This run uses the ASAP7 PDK with modified .lib files. The gates' delay, capacitance and power values were changed, so the results differ from those of the original ASAP7. The other PDK files (.lef, .gds, wire RC) are unchanged.

**src/rtl/cache_arbiter.sv**
```systemverilog
// Alternating-priority arbiter that serializes I-cache reads and D-cache
// reads/write-backs onto one shared cacheline memory port.
module cache_arbiter #(
  parameter int S_ADDR = 32,
  parameter int S_LINE = 256
) (
  input  logic              clk,
  input  logic              rst,
  input  logic              i_pmem_read,
  input  logic [S_ADDR-1:0] i_pmem_address,
  output logic [S_LINE-1:0] i_pmem_rdata,
  output logic              i_pmem_resp,
  input  logic              d_pmem_read,
  input  logic              d_pmem_write,
  input  logic [S_ADDR-1:0] d_pmem_address,
  input  logic [S_LINE-1:0] d_pmem_wdata,
  output logic [S_LINE-1:0] d_pmem_rdata,
  output logic              d_pmem_resp,
  output logic              mem_read,
  output logic              mem_write,
  output logic [S_ADDR-1:0] mem_address,
  output logic [S_LINE-1:0] mem_wdata,
  input  logic [S_LINE-1:0] mem_rdata,
  input  logic              mem_resp,
  output logic [1:0]        state_o
);

  // Handshake: a client holds its request level until its one-cycle resp
  // pulse; the memory port request stays asserted through the mem_resp cycle.
  typedef enum logic [1:0] {
    IDLE   = 2'd0,
    I_BUSY = 2'd1,
    D_BUSY = 2'd2,
    DONE   = 2'd3
  } state_t;

  state_t            state_q, state_d;
  logic              last_grant_q, last_grant_d;  // 0 = I, 1 = D
  logic              op_write_q, op_write_d;
  logic [S_ADDR-1:0] addr_q, addr_d;
  logic [S_LINE-1:0] wdata_q, wdata_d;

  logic i_req, d_req;

  assign i_req = i_pmem_read;
  assign d_req = d_pmem_read | d_pmem_write;

  always_ff @(posedge clk) begin
    if (rst) begin
      state_q      <= IDLE;
      last_grant_q <= 1'b1;
      op_write_q   <= 1'b0;
      addr_q       <= '0;
      wdata_q      <= '0;
    end else begin
      state_q      <= state_d;
      last_grant_q <= last_grant_d;
      op_write_q   <= op_write_d;
      addr_q       <= addr_d;
      wdata_q      <= wdata_d;
    end
  end

  always_comb begin
    state_d      = state_q;
    last_grant_d = last_grant_q;
    op_write_d   = op_write_q;
    addr_d       = addr_q;
    wdata_d      = wdata_q;
    mem_read     = 1'b0;
    mem_write    = 1'b0;
    i_pmem_resp  = 1'b0;
    d_pmem_resp  = 1'b0;
    case (state_q)
      IDLE: begin
        // On a tie the client that did not win last time is served.
        if (i_req && (!d_req || last_grant_q)) begin
          addr_d       = i_pmem_address;
          last_grant_d = 1'b0;
          state_d      = I_BUSY;
        end else if (d_req) begin
          addr_d       = d_pmem_address;
          wdata_d      = d_pmem_wdata;
          op_write_d   = d_pmem_write;
          last_grant_d = 1'b1;
          state_d      = D_BUSY;
        end
      end
      I_BUSY: begin
        mem_read = 1'b1;
        if (mem_resp && !rst) begin
          i_pmem_resp = 1'b1;
          state_d     = DONE;
        end
      end
      D_BUSY: begin
        mem_read  = !op_write_q;
        mem_write = op_write_q;
        if (mem_resp && !rst) begin
          d_pmem_resp = 1'b1;
          state_d     = DONE;
        end
      end
      DONE: begin
        state_d = IDLE;
      end
      default: begin
        state_d = IDLE;
      end
    endcase
  end

  assign mem_address  = addr_q;
  assign mem_wdata    = wdata_q;
  assign i_pmem_rdata = i_pmem_resp ? mem_rdata : '0;
  assign d_pmem_rdata = d_pmem_resp ? mem_rdata : '0;
  assign state_o      = state_q;

endmodule

```
**config.mk**
```make
export PLATFORM = asap7
export DESIGN_NAME = cache_arbiter
export DESIGN_NICKNAME = d
export VERILOG_FILES = /design/src/rtl/cache_arbiter.sv
export SDC_FILE = /design/constraint.sdc
export NUM_CORES = 1
export LEC_CHECK = 0
export BUFFER_PORTS_ARGS = -buffer_cell BUFx4_ASAP7_75t_R
export CORE_AREA = 1 1 46.2 46.4
export CORNER = WC
export DETAILED_ROUTE_END_ITERATION = 16
export DIE_AREA = 0 0 47.2 47.4
export PLACE_DENSITY = 0.36
export SLEW_MARGIN = 15
export SYNTH_ARGS = -nofsm -noshare
export SYNTH_HDL_FRONTEND = slang
export SYNTH_SLANG_ARGS = --single-unit
export WC_NLDM_LIB_FILES = /design/modified/asap7sc7p5t_AO_RVT_SS_nldm_211120.lib /design/modified/asap7sc7p5t_INVBUF_RVT_SS_nldm_220122.lib /design/modified/asap7sc7p5t_OA_RVT_SS_nldm_211120.lib /design/modified/asap7sc7p5t_SIMPLE_RVT_SS_nldm_211120.lib /design/modified/asap7sc7p5t_SEQ_RVT_SS_nldm_220123.lib
```
**constraint.sdc**
```tcl
# times in ps, capacitances in fF
create_clock -name clk -period 575 [get_ports clk]
set_clock_uncertainty 10 [all_clocks]
set_input_delay 115 -clock clk [delete_from_list [all_inputs] [get_ports clk]]
set_output_delay 115 -clock clk [all_outputs]
set_load 2 [all_outputs]
```
**asap7_excerpts/config.mk**
```make
# Excerpt of asap7/config.mk
# A value set with ?= is a default, which the design's own settings replace.
export DONT_USE_CELLS          = *x1p*_ASAP7* *xp*_ASAP7*
export DONT_USE_CELLS          += SDF* ICG*
export IO_PLACER_H             ?= M4
export IO_PLACER_V             ?= M5
export PLACE_DENSITY ?= 0.60
export MIN_ROUTING_LAYER       ?= M2
export MIN_CLK_ROUTING_LAYER   ?= M4
export MAX_ROUTING_LAYER       ?= M7
```
**asap7_excerpts/tech.lef**
```lef
# Excerpt of asap7/lef/asap7_tech_1x_201209.lef
LAYER M2
  TYPE ROUTING ;
  DIRECTION HORIZONTAL ;
  WIDTH 0.018 ;
  PITCH 0.045 0.036 ;
END M2
LAYER M3
  TYPE ROUTING ;
  DIRECTION VERTICAL ;
  PITCH 0.036 ;
  WIDTH 0.018 ;
END M3
LAYER M4
  TYPE ROUTING ;
  DIRECTION HORIZONTAL ;
  PITCH 0.048 ;
  WIDTH 0.024 ;
END M4
LAYER M5
  TYPE ROUTING ;
  DIRECTION VERTICAL ;
  PITCH 0.048 ;
  WIDTH 0.024 ;
END M5
LAYER M6
  TYPE ROUTING ;
  DIRECTION HORIZONTAL ;
  PITCH 0.064 ;
  WIDTH 0.032 ;
END M6
LAYER M7
  TYPE ROUTING ;
  DIRECTION VERTICAL ;
  PITCH 0.064 ;
  WIDTH 0.032 ;
  TYPE ROUTING ;
  DIRECTION VERTICAL ;
END M7
# Excerpt of asap7/lef/asap7sc7p5t_28_R_1x_220121a.lef
SITE asap7sc7p5t
  CLASS CORE ;
  SIZE 0.054 BY 0.270 ;
END asap7sc7p5t
```
**asap7_excerpts/setRC.tcl**
```tcl
# Excerpt of asap7/setRC.tcl
# Resistance in kohm and capacitance in fF, per um of wire. Final timing uses extracted values instead.
set_layer_rc -layer M2 -resistance 4.62311E-02 -capacitance 1.84542E-01
set_layer_rc -layer M3 -resistance 3.63251E-02 -capacitance 1.53955E-01
set_layer_rc -layer M4 -resistance 2.03083E-02 -capacitance 1.89434E-01
set_layer_rc -layer M5 -resistance 1.93005E-02 -capacitance 1.71593E-01
set_layer_rc -layer M6 -resistance 1.18619E-02 -capacitance 1.76146E-01
set_layer_rc -layer M7 -resistance 1.25311E-02 -capacitance 1.47030E-01
set_wire_rc -signal -resistance 3.23151E-02 -capacitance 1.73323E-01
set_wire_rc -clock -resistance 5.13971E-02 -capacitance 1.44549E-01
```
**asap7_excerpts/modified/cells.lib**
```liberty
/* modified .lib (not the original values) */
/* An excerpt, not the whole library; the values are the modified ones that the flow read. It holds,
   for a selection of cell families, the type with the most total area after synthesis of the first
   run. It also covers part of the worst setup path after synthesis of the first run. Delay tables
   are given for some arcs of that path, cut to the rows and columns near its slews and loads. The
   other tables are samples, cut to their first index points. All files have the units and
   conditions of the first. Everything else is left out. */
/* /design/modified/asap7sc7p5t_AO_RVT_SS_nldm_211120.lib (modified) */
library (asap7sc7p5t_AO_RVT_SS_nldm_211120) {
  delay_model : table_lookup;
  capacitive_load_unit (1,ff);
  leakage_power_unit : "1pW";
  time_unit : "1ps";
  voltage_unit : "1V";
  input_threshold_pct_fall : 50;
  input_threshold_pct_rise : 50;
  nom_voltage : 0.63;
  output_threshold_pct_fall : 50;
  output_threshold_pct_rise : 50;
  slew_lower_threshold_pct_fall : 10;
  slew_lower_threshold_pct_rise : 10;
  slew_upper_threshold_pct_fall : 90;
  slew_upper_threshold_pct_rise : 90;
  lu_table_template (delay_template_7x7_x1) {
    variable_1 : input_net_transition;
    variable_2 : total_output_net_capacitance;
  }
  cell (AOI211x1_ASAP7_75t_R) {
    area : 0.17496;
    leakage_power () {
      value : 1429.46;
    }
    pin (Y) {
      direction : output;
      function : "(!A1 * !B * !C) + (!A2 * !B * !C)";
      timing () {
        related_pin : "A1";
        timing_sense : negative_unate;
        timing_type : combinational;
        cell_rise (delay_template_7x7_x1) {
          index_1 ("5, 10, 20");
          index_2 ("0.72, 1.44, 2.88");
          values ( \
            "27.8888, 37.6262, 57.019", \
            "29.8653, 39.6105, 59.0169", \
            "33.0066, 42.8127, 62.2309" \
          );
        }
      }
    }
    pin (A1) {
      direction : input;
      capacitance : 0.585763;
    }
    pin (A2) {
      direction : input;
      capacitance : 0.649004;
    }
    pin (B) {
      direction : input;
      capacitance : 0.631489;
    }
    pin (C) {
      direction : input;
      capacitance : 0.696395;
    }
  }
}
/* /design/modified/asap7sc7p5t_INVBUF_RVT_SS_nldm_220122.lib (modified) */
library (asap7sc7p5t_INVBUF_RVT_SS_nldm_211120) {
  lu_table_template (delay_template_7x7_x1) {
    variable_1 : input_net_transition;
    variable_2 : total_output_net_capacitance;
  }
  cell (BUFx3_ASAP7_75t_R) {
    area : 0.08748;
    leakage_power () {
      value : 3168.31;
    }
    pin (Y) {
      direction : output;
      function : "A";
      timing () {
        related_pin : "A";
        timing_sense : positive_unate;
        timing_type : combinational;
        cell_rise (delay_template_7x7_x1) {
          index_1 ("20, 40, 80");
          index_2 ("1.44, 2.88, 5.76");
          values ( \
            "35.286, 40.1402, 48.8435", \
            "44.0032, 48.9133, 57.5774", \
            "56.6155, 61.7282, 70.6212" \
          );
        }
      }
    }
    pin (A) {
      direction : input;
      capacitance : 0.593584;
    }
  }
  cell (INVx1_ASAP7_75t_R) {
    area : 0.04374;
    leakage_power () {
      value : 714.23;
    }
    pin (Y) {
      direction : output;
      function : "!A";
    }
    pin (A) {
      direction : input;
      capacitance : 0.422499;
    }
  }
  cell (INVx2_ASAP7_75t_R) {
    area : 0.05832;
    pin (Y) {
      direction : output;
      function : "!A";
      timing () {
        related_pin : "A";
        timing_sense : negative_unate;
        timing_type : combinational;
        cell_rise (delay_template_7x7_x1) {
          index_1 ("80, 160");
          index_2 ("2.88, 5.76");
          values ( \
            "41.821, 58.9238", \
            "55.3428, 79.1455" \
          );
        }
      }
    }
    pin (A) {
      direction : input;
      capacitance : 0.809833;
    }
  }
}
/* /design/modified/asap7sc7p5t_OA_RVT_SS_nldm_211120.lib (modified) */
library (asap7sc7p5t_OA_RVT_SS_nldm_211120) {
  lu_table_template (delay_template_7x7_x1) {
    variable_1 : input_net_transition;
    variable_2 : total_output_net_capacitance;
  }
  power_lut_template (power_template_7x7_x1) {
    variable_1 : input_transition_time;
    variable_2 : total_output_net_capacitance;
  }
  cell (OA211x2_ASAP7_75t_R) {
    area : 0.11664;
    leakage_power () {
      value : 2042.7;
    }
    pin (Y) {
      direction : output;
      function : "(A1 * B * C) + (A2 * B * C)";
      timing () {
        related_pin : "A1";
        timing_sense : positive_unate;
        timing_type : combinational;
        cell_rise (delay_template_7x7_x1) {
          index_1 ("5, 10, 20");
          index_2 ("1.44, 2.88");
          values ( \
            "42.374, 49.6814", \
            "43.928, 51.2175", \
            "47.2446, 54.5554" \
          );
        }
      }
      internal_power () {
        related_pin : "C";
        when : "(!A1 * A2 * B)";
        rise_power (power_template_7x7_x1) {
          index_1 ("5, 10, 20");
          index_2 ("1.44, 2.88, 5.76");
          values ( \
            "0.144204, 0.147983, 0.153356", \
            "0.143526, 0.147316, 0.152739", \
            "0.142332, 0.146423, 0.15177" \
          );
        }
      }
    }
    pin (A1) {
      direction : input;
      capacitance : 0.389165;
    }
    pin (A2) {
      direction : input;
      capacitance : 0.414007;
    }
    pin (B) {
      direction : input;
      capacitance : 0.31385;
    }
    pin (C) {
      direction : input;
      capacitance : 0.322634;
    }
  }
}
/* /design/modified/asap7sc7p5t_SIMPLE_RVT_SS_nldm_211120.lib (modified) */
library (asap7sc7p5t_SIMPLE_RVT_SS_nldm_211120) {
  lu_table_template (delay_template_7x7_x1) {
    variable_1 : input_net_transition;
    variable_2 : total_output_net_capacitance;
  }
  power_lut_template (power_template_7x7_x1) {
    variable_1 : input_transition_time;
    variable_2 : total_output_net_capacitance;
  }
  cell (AND2x2_ASAP7_75t_R) {
    area : 0.08748;
    leakage_power () {
      value : 4065.23;
    }
    pin (Y) {
      direction : output;
      function : "(A * B)";
      timing () {
        related_pin : "A";
        timing_sense : positive_unate;
        timing_type : combinational;
        cell_rise (delay_template_7x7_x1) {
          index_1 ("40, 80, 160");
          index_2 ("1.44, 2.88");
          values ( \
            "41.3483, 47.5531", \
            "49.704, 56.1893", \
            "61.5535, 68.3349" \
          );
        }
      }
      internal_power () {
        related_pin : "B";
        rise_power (power_template_7x7_x1) {
          index_1 ("5, 10, 20");
          index_2 ("1.44, 2.88");
          values ( \
            "0.0833088, 0.0869388", \
            "0.08229, 0.0856794", \
            "0.0801594, 0.0832986" \
          );
        }
      }
    }
    pin (A) {
      direction : input;
      capacitance : 0.353522;
    }
    pin (B) {
      direction : input;
      capacitance : 0.387407;
    }
  }
  cell (AND3x1_ASAP7_75t_R) {
    area : 0.08748;
    pin (Y) {
      direction : output;
      function : "(A * B * C)";
      timing () {
        related_pin : "C";
        timing_sense : positive_unate;
        timing_type : combinational;
        cell_rise (delay_template_7x7_x1) {
          index_1 ("20, 40, 80");
          index_2 ("0.72, 1.44");
          values ( \
            "41.5788, 48.0946", \
            "45.7695, 52.3106", \
            "52.5487, 59.2731" \
          );
        }
      }
    }
    pin (A) {
      direction : input;
      capacitance : 0.433448;
    }
    pin (B) {
      direction : input;
      capacitance : 0.403795;
    }
    pin (C) {
      direction : input;
      capacitance : 0.403171;
    }
  }
  cell (NAND2x1_ASAP7_75t_R) {
    area : 0.08748;
    leakage_power () {
      value : 887.313;
    }
    pin (Y) {
      direction : output;
      function : "(!A) + (!B)";
      timing () {
        related_pin : "A";
        timing_sense : negative_unate;
        timing_type : combinational;
        cell_rise (delay_template_7x7_x1) {
          index_1 ("5, 10, 20");
          index_2 ("0.72, 1.44, 2.88");
          values ( \
            "15.2472, 20.0818, 29.5474", \
            "16.9219, 21.7981, 31.303", \
            "20.5254, 25.372, 34.8772" \
          );
        }
      }
    }
    pin (A) {
      direction : input;
      capacitance : 0.906401;
    }
    pin (B) {
      direction : input;
      capacitance : 0.905955;
    }
  }
  cell (OR2x2_ASAP7_75t_R) {
    area : 0.08748;
    leakage_power () {
      value : 2212.33;
    }
    pin (Y) {
      direction : output;
      function : "(A) + (B)";
      timing () {
        related_pin : "A";
        timing_sense : positive_unate;
        timing_type : combinational;
        cell_rise (delay_template_7x7_x1) {
          index_1 ("5, 10, 20");
          index_2 ("1.44, 2.88, 5.76");
          values ( \
            "38.4318, 46.2492, 60.398", \
            "41.2061, 49.0161, 63.2094", \
            "46.4628, 54.2526, 68.4119" \
          );
        }
      }
    }
    pin (A) {
      direction : input;
      capacitance : 0.397349;
    }
    pin (B) {
      direction : input;
      capacitance : 0.40893;
    }
  }
}
/* /design/modified/asap7sc7p5t_SEQ_RVT_SS_nldm_220123.lib (modified) */
library (asap7sc7p5t_SEQ_RVT_SS_nldm_220123) {
  lu_table_template (delay_template_7x7) {
    variable_1 : input_net_transition;
    variable_2 : total_output_net_capacitance;
  }
  power_lut_template (passive_power_template_7x1) {
    variable_1 : input_transition_time;
  }
  cell (DFFHQNx1_ASAP7_75t_R) {
    area : 0.2916;
    leakage_power () {
      value : 5729.8;
    }
    pin (QN) {
      direction : output;
      function : "IQN";
      timing () {
        related_pin : "CLK";
        timing_sense : non_unate;
        timing_type : rising_edge;
        cell_fall (delay_template_7x7) {
          index_1 ("5, 10, 20");
          index_2 ("0.72, 1.44, 2.88");
          values ( \
            "123.409, 138.28, 161.69", \
            "126.654, 141.518, 164.95", \
            "133.131, 147.995, 171.411" \
          );
        }
      }
    }
    pin (CLK) {
      direction : input;
      capacitance : 0.366243;
      internal_power () {
        when : "(!D * !QN)";
        fall_power (passive_power_template_7x1) {
          index_1 ("5, 10, 20");
          values ( \
            "0.392633, 0.390803, 0.387239" \
          );
        }
      }
    }
    pin (D) {
      direction : input;
      capacitance : 0.430275;
    }
    ff (IQN,IQNN) {
      clocked_on : "CLK";
      next_state : "!D";
    }
  }
}
```
(results with the modified .lib)
## Use of the excerpt's cells after synthesis of the first run

Cells by type:

| library cell | count | area of all instances (um^2) |
|---|---|---|
| DFFHQNx1 | 292 | 85.147 |
| AND2x2 | 515 | 45.052 |
| OA211x2 | 289 | 33.709 |
| NAND2x1 | 258 | 22.570 |
| BUFx3 | 228 | 19.945 |
| INVx1 | 354 | 15.484 |
| AOI211x1 | 32 | 5.599 |
| AND3x1 | 6 | 0.525 |
| INVx2 | 3 | 0.175 |
| OR2x2 | 1 | 0.087 |
| types not in the excerpt (11) | 238 | 20.806 |
| all cells | 2216 | 249.099 |

## Worst setup path after synthesis of the first run, arc by arc

No wires, ideal clock.

- Path kind: reg-to-output
- Clock arrival at the launching flip-flop: 0.0 ps

Arc by arc:

| library cell | arc | transitions | input slew (ps) | output load (fF) | cell delay (ps) |
|---|---|---|---|---|---|
| DFFHQNx1 | CLK to QN | rise to fall | 0.0 | 2.25 | 148.2 |
| INVx2 | A to Y | fall to rise | 86.7 | 4.20 | 51.1 |
| AND2x2 | A to Y | rise to rise | 62.1 | 1.22 | 45.0 |
| AND3x1 | C to Y | rise to rise | 21.9 | 0.51 | 40.1 |
| BUFx2 | A to Y | rise to rise | 20.2 | 2.80 | 45.4 |
| BUFx3 | A to Y | rise to rise | 33.8 | 5.12 | 52.9 |
| BUFx2 | A to Y | rise to rise | 40.0 | 3.87 | 58.9 |
| AND2x2 | B to Y | rise to rise | 43.7 | 2.00 | 46.9 |

- Data arrival time: 488.4 ps
- Data required time: 450.0 ps
- Slack: -38.4 ps

(results with the modified .lib)
==> results of run 1 <==
## logic make-up (layout without fill, tap and decap cells)
logic type	count (synthesis)	in the layout	share of synthesized area (%)
AND/OR/NAND/NOR	781	781	27.5
buffers and inverters	779	2130	21.0
AO/OA/AOI/OAI	364	364	17.4
flip-flops	292	292	34.2
## layer usage
| layer | global-route usage (%) | share of wire (%) | vias up |
|---|---|---|---|
| M5 | 6.86 | 14 | 26 |
| M7 | 0.108 | 0.15 | - |
| M1 | - | - | 9252 |
| M6 | 0.0305 | 0.042 | 22 |
| M3 | 14.9 | 40 | 2069 |
| M4 | 5.38 | 13 | 903 |
| M2 | 15.5 | 33 | 12900 |
## registers in the layout, summed over array words and instances, names as in the netlist
signal,count
last_grant_q,1
mem_address,32
mem_wdata,256
state_o,2
op_write_q,1
## report_power, final
part	internal [mW]	switching, mW
combinational	0.296	0.314
clock	0.195	0.181
sequential	0.517	0.0447
## layout by cell type (no fill, tap or decap), types with 3 or more instances in the layout
cell type and n:
DFFHQNx1 292, AO21x1 35, AND2x2 421, BUFx16f 6
OAI21x1 3, AND3x1 4, BUFx3 15, INVx1 356
BUFx5 7, BUFx8 3, AOI211x1 32, BUFx4 1281
CKINVDCx5p33 3, BUFx24 18, BUFx2 251, BUFx4f 16
OA211x2 289, BUFx12f 34, NAND2x1 258, AND2x4 94
BUFx6f 129
## worst register-to-register path, stage delays in order, from the launching register on
cell and delay, ps:
DFFHQNx1 154, BUFx3 60, BUFx2 40, BUFx2 43
OA211x2 65, OAI21x1 26, BUFx5 88, BUFx5 100
OA211x2 62
## metrics by stage
stage / util [%] / power [mW] / cell area, um2 / cells / hold slack (ps)
floorplan: - / 0.952 / 252 / 2216 / 129
global placement: 18.4 / 1.17 / 375 / 3681 / 135
detailed placement: 18.5 / 1.16 / 376 / 3683 / 134
CTS: 20.8 / 1.58 / 423 / 3979 / 0.159
global route: 20.8 / 1.63 / 424 / 3985 / 2.20
finish: 20.8 / 1.56 / 424 / 3985 / 17.2
## synthesized netlist by cell type, drive strengths merged
| master | count |
|---|---|
| AND2 | 515 |
| AOI21 | 1 |
| OAI21 | 3 |
| AO32 | 1 |
| INV | 357 |
| DFFHQN | 292 |
| OA211 | 289 |
| BUF | 422 |
| OR2 | 1 |
| AND3 | 6 |
| NAND2 | 258 |
| NAND3 | 1 |
| AOI221 | 1 |
| AOI211 | 32 |
| AO21 | 35 |
| OA21 | 2 |
## worst paths after layout
| kind | start | endpoint | slack (ps) | cells after the start |
|---|---|---|---|---|
| setup reg to reg | state_o[0]$_SDFFE_PP0P_ | mem_wdata[127]$_SDFFE_PP0P_ | -111 | 8 |
| hold reg to reg | mem_address[13]$_SDFFE_PP0P_ | mem_address[13]$_SDFFE_PP0P_ | 135 | 1 |
| setup / recovery | state_o[0]$_SDFFE_PP0P_ | d_pmem_rdata[133] | -234 | 7 |
| hold / removal | d_pmem_wdata[196] | mem_wdata[196]$_SDFFE_PP0P_ | 17 | 2 |
## layout make-up
class | count | area share (%)
timing repair buffer | 1737 | 42.9
clock inverter | 11 | 0.502
clock buffer | 25 | 2.23
inverter | 357 | 3.71
sequential | 292 | 20.1
multi-input combinational | 1145 | 27.7
tap | 418 | 2.87
## timing repair
action,4_1_cts,5_1_grt
cloned,27,6
pin swaps,3,1
hold buffers,227,0
endpoints found under the setup margin,796,828
gates resized for setup,403,11
setup buffers,6,0
hold endpoints to repair,227,0
==> impl_metrics.ini, run 1 <==
[global_routing]
grt_pass1_wl_um = 21100
grt_pass1_vias = 23700
grt-ovfl-total = 0
grt_max_degree = 79
grt.total_usage_pct = 8.54

[clocking]
clock_latency_ps = 149
cts_made_buffers = 21
cts_sinks = 292
cts.clk_slew.worst_paths_ps = 26
clk_root_buffer_cell = BUFx16f
cts_tree = built
htreeDepth = 1
clk_path_buf_depth = 3

[floorplanning]
io_pins = 1388
die_h_um = 47.4
core_um2 = 2040
row_count = 167
die_area_um2 = 2240
fp.dieW_um = 47.2
initial_utilization_pct = 12.2

[timing]
rsz0062_at_grt = yes
setup_viol = 806
layout_setup_ws_ps = -234
fin_setup_tns_ps = -128326
fmax_mhz = 1240
drv_slew = 0
hold_viol_final = 0
slew_headroom_pct = 21.6
fin_crit_sh_pct = 141
min_period_ps = 809
worst_pin_slew_ps = 251

[worst_setup_path]
crit_type = register to output port
crit_slowest_cell = DFFHQNx1
slowest_delay_ps = 154
critPathBufInv = 4
cp_max_fo = 24
cp-end-kind = output port
cp_data_arrival_time_ps = 684
crit_family = buffers and inverters
crit_chain = BUFx3, AND2x4, AND3x4, BUFx12f, BUFx6f, AND2x2, BUFx4
critPathRequiredTime_ps = 450
cp-start-kind = register

[cells_and_area]
nNetsFinal = 4136
syn_to_final_growth_pct = 70.3
multi_input_area_um2 = 117
insertedDiodeCount = 0
seqCellArea_um2 = 85.1
fillers = 8942
drive_gt1_share_pct = 72.4

[route]
ant_nets = 0
drt-m2-wl_um = 5550
vias = 25200
wirelength_um = 16800
drc = 0
drt-wirelength-per-cell_um = 4.21
m3_wirelength_um = 6740
drt_iter0_drc = 403
firstDrtPassIters = 4
wl_m4_um = 2150
via_per_inst = 6.32

[logic_synthesis]
synth_top_area_share_pct = 34.2
synthDistinctLibCells = 21
ys_ff_latch = 292
synth_cells = 2216
syn_avg_cell_area_um2 = 0.112
yosys.area.top_type = DFFHQNx1
ys_warn_count = 1
ys_top_cells_by_area = DFFHQNx1 34%, AND2x2 18%, OA211x2 14%
ys_seq_area_share_pct = 34.2
mappedNetlistArea_um2 = 249
syn_nets = 2798

[outcome]
outcome = complete, but fails checks
violations = negative setup slack

[place]
dp_slack_ps = -91.2
place_hpwl_um = 14300
numPortBuffers = 1387
gp_congestion = 0.642

[job]
drv_cap = 0

[pwr]
leakagePower_nw = 10600
power.density_nw_per_um2 = 3670
vdd_ir_drop_max_v = 0.00152

[min_path]
holdCritPathClass = primary input to register
(Power assumes the default switching activity.)
==> run 2, diff against run 1 <==
CAP_MARGIN = 20   (was not set)
PLACE_DENSITY = 0.35   (was 0.36)
clock period = 980 ps   (was 575 ps; I/O delays follow)
(results with the modified .lib)
==> run 2 against run 1 <==
Effect of this change:
- the run now ends clean
- register-to-register slack gained 360 ps
- critical endpoint is now d_pmem_rdata[25]
- via count shrank 7.1%
- first-iteration DRC count grew 9.2%
- final cell count shrank 7.8%
==> impl_metrics.ini, run 2 (same netlist as run 1, synthesis figures left out) <==
[outcome]
outcome = complete, no violations

[floorplanning]
die_h_um = 47.4
initial_utilization_pct = 12.2
fp.dieW_um = 47.2
die_area_um2 = 2240
core_um2 = 2040
io_pins = 1388
row_count = 167

[worst_setup_path]
cp_data_arrival_time_ps = 733
cp-end-kind = output port
cp-start-kind = register
crit_chain = INVx2, AND2x2, AND3x1, BUFx6f, BUFx12f, AND2x2, BUFx4
slowest_delay_ps = 158
path_common_cell = AND2x2
crit_slowest_cell = DFFHQNx1
crit_type = register to output port
critPathRequiredTime_ps = 774
cp_max_fo = 58

[place]
gp_congestion = 0.644
place_hpwl_um = 14500
numPortBuffers = 1387

[route]
drt-m2-wl_um = 5290
ant_nets = 0
top_layer_used = M7
via_per_inst = 6.37
m3_wirelength_um = 6430
drt_iter0_drc = 440
wirelength_um = 16600
drc = 0
drt-wirelength-per-cell_um = 4.52
firstDrtPassIters = 4
wl_m4_um = 2160
vias = 23400

[timing]
worst_pin_slew_ps = 229
drv_slew = 0
rsz0062_at_grt = yes
fin_crit_sh_pct = 95.8
setup_viol = 0
fmax_mhz = 1060
hold_viol_final = 0
fin_setup_tns_ps = 0
slew_headroom_pct = 28.5
whs_ps = 70.0
min_period_ps = 939

[cells_and_area]
seqCellArea_um2 = 85.1
layout.cells.most_common = BUFx4
fillers = 8886
fin_util_pct = 18.7
multi_input_area_um2 = 112
nNetsFinal = 3827
syn_to_final_growth_pct = 53.2
insertedDiodeCount = 0
final_cell_mix = 1387 x BUFx4, 514 x AND2x2, 357 x INVx1
drive_gt1_share_pct = 69.7
largest_reg_flops = 256

[pwr]
leakagePower_nw = 9120
swShare_pct = 34.4
p_int_uw = 571
clock_power_share_pct = 24.3
seqPwrFrac_pct = 37.5
p_sw_uw = 304
p_comb_share_pct = 38.2
report.power.total_uw = 883
power.density_nw_per_um2 = 2310
vdd_ir_drop_max_v = 0.000944

[clocking]
clk_path_buf_depth = 3
cts_tree = built
clock_latency_ps = 146
holdBufCountCts = 0
clk_root_buffer_cell = BUFx16f
htreeDepth = 1
cts_made_buffers = 19
cts_sinks = 292
cts.clk_slew.worst_paths_ps = 27

[global_routing]
grt_pass1_wl_um = 20800
grt-ovfl-total = 0
grt.total_usage_pct = 8.48
grt_pass1_vias = 21800
grt_max_degree = 95

[min_path]
holdCritPathClass = primary input to register

[job]
drv_cap = 0
run 2: changes by cell type in the layout (fill, tap and decap cells not counted), moves of 6 or more:
| cell | before | now |
|---|---|---|
| BUFx2 | 251 | 16 |
| AND2x2 | 421 | 514 |
| AND2x4 | 94 | 1 |
| BUFx12f | 34 | 7 |
| BUFx4f | 16 | 2 |
| BUFx4 | 1281 | 1387 |
| BUFx3 | 15 | 9 |
| BUFx6f | 129 | 12 |
run 2: power by group through the flow:
stage / registers, mW / logic, mW / clock network [mW]
3_3_place_gp: 0.340 / 0.345 / 0
3_5_place_dp: 0.340 / 0.343 / 0
5_1_grt: 0.334 / 0.361 / 0.232
6_report: 0.331 / 0.338 / 0.215
2_1_floorplan: 0.335 / 0.223 / 0
4_1_cts: 0.332 / 0.346 / 0.222
run 2: metal layers:
layer	GRT usage, %	vias to the layer above
M4	5.45	941
M2	14.9	11900
M6	0	18
M1	-	8634
M7	0.0931	-
M5	8.05	20
M3	14.3	1900
run 2: final timing paths:
kind         cells after the start                           end                   startpoint  slack [ps]
max reg2reg                      7   mem_wdata[118]$_SDFFE_PP0P_      state_o[1]$_SDFFE_PP0P_         250
max                              7              d_pmem_rdata[25]      state_o[1]$_SDFFE_PP0P_          41
min reg2reg                      1   mem_address[9]$_SDFFE_PP0P_  mem_address[9]$_SDFFE_PP0P_         136
min                              2  mem_address[17]$_SDFFE_PP0P_                          rst          70
run 2: final cells by class:
type | instances | share of cell area, %
clock buffers | 26 | 2.45
clock inverters | 8 | 0.187
inverters | 357 | 4.12
multi-input cells | 1145 | 29.3
flip-flops and latches | 292 | 22.3
well taps | 418 | 3.19
repair buffers | 1430 | 38.4
run 2: worst max-delay path, delay by kind of cell (launching register included):
kind	cells	cell delay [ps]
flops	1	158
buf+inv	4	220
simple gates	3	169
run 2: per-stage QoR:
step / setup slack [ps] / instance area [um2] / cells
floorplan: 243 / 249 / 2216
global placement: 129 / 370 / 3637
detailed placement: 127 / 371 / 3639
CTS: -7.62 / 381 / 3676
global route: -0.00361 / 382 / 3676
finish: 40.7 / 382 / 3676
run 2: what timing repair did:
| action | 4_1_cts | 5_1_grt |
|---|---|---|
| endpoints found under the setup margin | 384 | 265 |
| resized for setup | 6 | 11 |
| setup buffers | 3 | 0 |
==> run 3, diff against run 2 <==
==> constraint.sdc (replaced) <==
# times in ps, capacitances in fF
create_clock -name clk -period 980 [get_ports clk]
set_clock_uncertainty 10 [all_clocks]
set_input_delay 147 -clock clk [delete_from_list [all_inputs] [get_ports clk]]
set_output_delay 147 -clock clk [all_outputs]
set_load 2 [all_outputs]
(results with the modified .lib)
==> run 3 against run 2 <==
Effect of this change:
- register-to-register slack better by 4 ps
- utilization about the same
- fmax up 2.0%
- critical path type unchanged
- non-clock buffer count down 2
- cell area about the same
- clock-buffer cell count up 1
- via count down 0.28%
- routed wire length up 0.19%
- highest routed layer unchanged
- final cell count unchanged
- largest power group unchanged
==> impl_metrics.ini, run 3 (same netlist as run 1, synthesis figures left out) <==
[cells_and_area]
fillers = 8855
fin_util_pct = 18.8
seqCellArea_um2 = 85.1
nNetsFinal = 3826
final_cell_mix = 1387 x BUFx4, 515 x AND2x2, 359 x INVx1
largest_reg_flops = 256
layout.cells.most_common = BUFx4
syn_to_final_growth_pct = 53.3
stdcell_area_um2 = 382
insertedDiodeCount = 0
drive_gt1_share_pct = 69.7
multi_input_area_um2 = 112

[timing]
fin_crit_sh_pct = 93.9
worst_pin_slew_ps = 246
slew_headroom_pct = 23.2
min_period_ps = 921
setup_viol = 0
hold_viol_final = 0
drv_slew = 0
rsz0062_at_grt = no
fmax_mhz = 1090
whs_ps = 40.8
layout_setup_ws_ps = 59.3
fin_setup_tns_ps = 0

[worst_setup_path]
critPathBufInv = 4
cp-end-kind = output port
reg2reg_depth = 6
r2r_start = state_o[0]$_SDFFE_PP0P_
crit_slowest_cell = DFFHQNx1
cp-start-kind = register
slowest_delay_ps = 165
reg2reg_to = mem_wdata[100]$_SDFFE_PP0P_
crit_start = state_o[0]$_SDFFE_PP0P_
crit_chain = INVx2, AND2x2, AND3x1, BUFx6f, BUFx6f, AND2x2, BUFx4
cp_data_arrival_time_ps = 764
critPathRequiredTime_ps = 823
cp_max_fo = 87
rrSetupSlack_ps = 254
crit_type = register to output port
crit_family = buffers and inverters

[floorplanning]
fp.dieW_um = 47.2
initial_utilization_pct = 12.2
die_h_um = 47.4
row_count = 167
io_pins = 1388
die_area_um2 = 2240
core_um2 = 2040

[global_routing]
grt_pass1_wl_um = 20700
gr-usage-m3_pct = 14.6
top_usage_layer = M3
use_m2_pct = 14.5
grt.total_usage_pct = 8.46
grt_pass1_vias = 21900
gr-usage-m4_pct = 5.60
grt_max_degree = 91
grt-ovfl-total = 0

[place]
numPortBuffers = 1387
place_hpwl_um = 14600
dp_slack_ps = 116
placed_cell_area_um2 = 370
gp_congestion = 0.641

[route]
via_per_inst = 6.35
firstDrtPassIters = 4
ant_nets = 0
drt_iter0_drc = 324
wirelength_um = 16600
drc = 0
vias = 23300
drt-wirelength-per-cell_um = 4.53

[pwr]
p_comb_share_pct = 38.1
p_int_uw = 577
p_sw_uw = 302
power.density_nw_per_um2 = 2320
vdd_ir_drop_max_v = 0.000986
leakagePower_nw = 9090
clock_power_share_pct = 24.6
swShare_pct = 34.0
seqPwrFrac_pct = 37.3

[min_path]
holdCritPathClass = primary input to register
whs_endpoint = mem_address[12]$_SDFFE_PP0P_
holdPathStages = 2
min_from = rst

[clocking]
clk_path_buf_depth = 3
cts.clk_slew.worst_paths_ps = 27
clock_latency_ps = 149
cts_sinks = 292
cts_tree = built
holdBufCountCts = 0
cts_made_buffers = 20
htreeDepth = 1
clk_root_buffer_cell = BUFx16f

[outcome]
outcome = complete, no violations

[job]
drv_cap = 0
-- run 3: changes by cell type in the layout (fill, tap and decap cells not counted), sizes merged --
| cell | before | now |
|---|---|---|
| BUF | 1456 | 1455 |
| CKINVDC | 0 | 1 |
-- run 3: routing by layer --
metal  up-vias  wire, um  part of all wire (%)
M7           -        99                  0.59
M6          32         8                 0.048
M5          36      2550                    15
M4         921      2250                    14
M3        1969      6540                    39
M2       11800      5200                    31
M1        8633         -                     -
-- run 3: stage by stage --
step	total power, mW	std cells
2_1_floorplan	0.558	2216
3_3_place_gp	0.685	3631
3_5_place_dp	0.682	3631
4_1_cts	0.903	3667
5_1_grt	0.931	3676
6_report	0.887	3676
-- run 3: how the worst max path moves through the flow --
stage          slack, ps           endpoint  depth (start not counted)
2_1_floorplan        335  d_pmem_rdata[100]                          7
3_3_place_gp         120  d_pmem_rdata[197]                          6
3_5_place_dp         116  d_pmem_rdata[181]                          6
4_1_cts                3  i_pmem_rdata[171]                          7
5_1_grt               14  i_pmem_rdata[105]                          7
6_report              59  i_pmem_rdata[105]                          7
-- run 3: layout make-up --
cell class,count,share of cell area [%]
Timing Repair Buffer,1428,38.4
Multi-Input combinational cell,1145,29.3
Sequential cell,292,22.3
Inverter,357,4.12
Tap cell,418,3.19
Clock buffer,27,2.57
Clock inverter,9,0.214
-- run 3: power groups by stage --
stage,Sequential (mW),Combinational (mW),Clock [mW]
CTS,0.331,0.345,0.226
detailed placement,0.339,0.343,0
floorplan,0.335,0.223,0
finish,0.331,0.338,0.218
global placement,0.340,0.345,0
global route,0.334,0.361,0.236
-- run 3: timing repair --
item / in CTS / in global routing
setup endpoints to repair: 125 / 425
setup buffers: 0 / 1
endpoints found under the hold margin: 0 / 0
resized for setup: 4 / 7
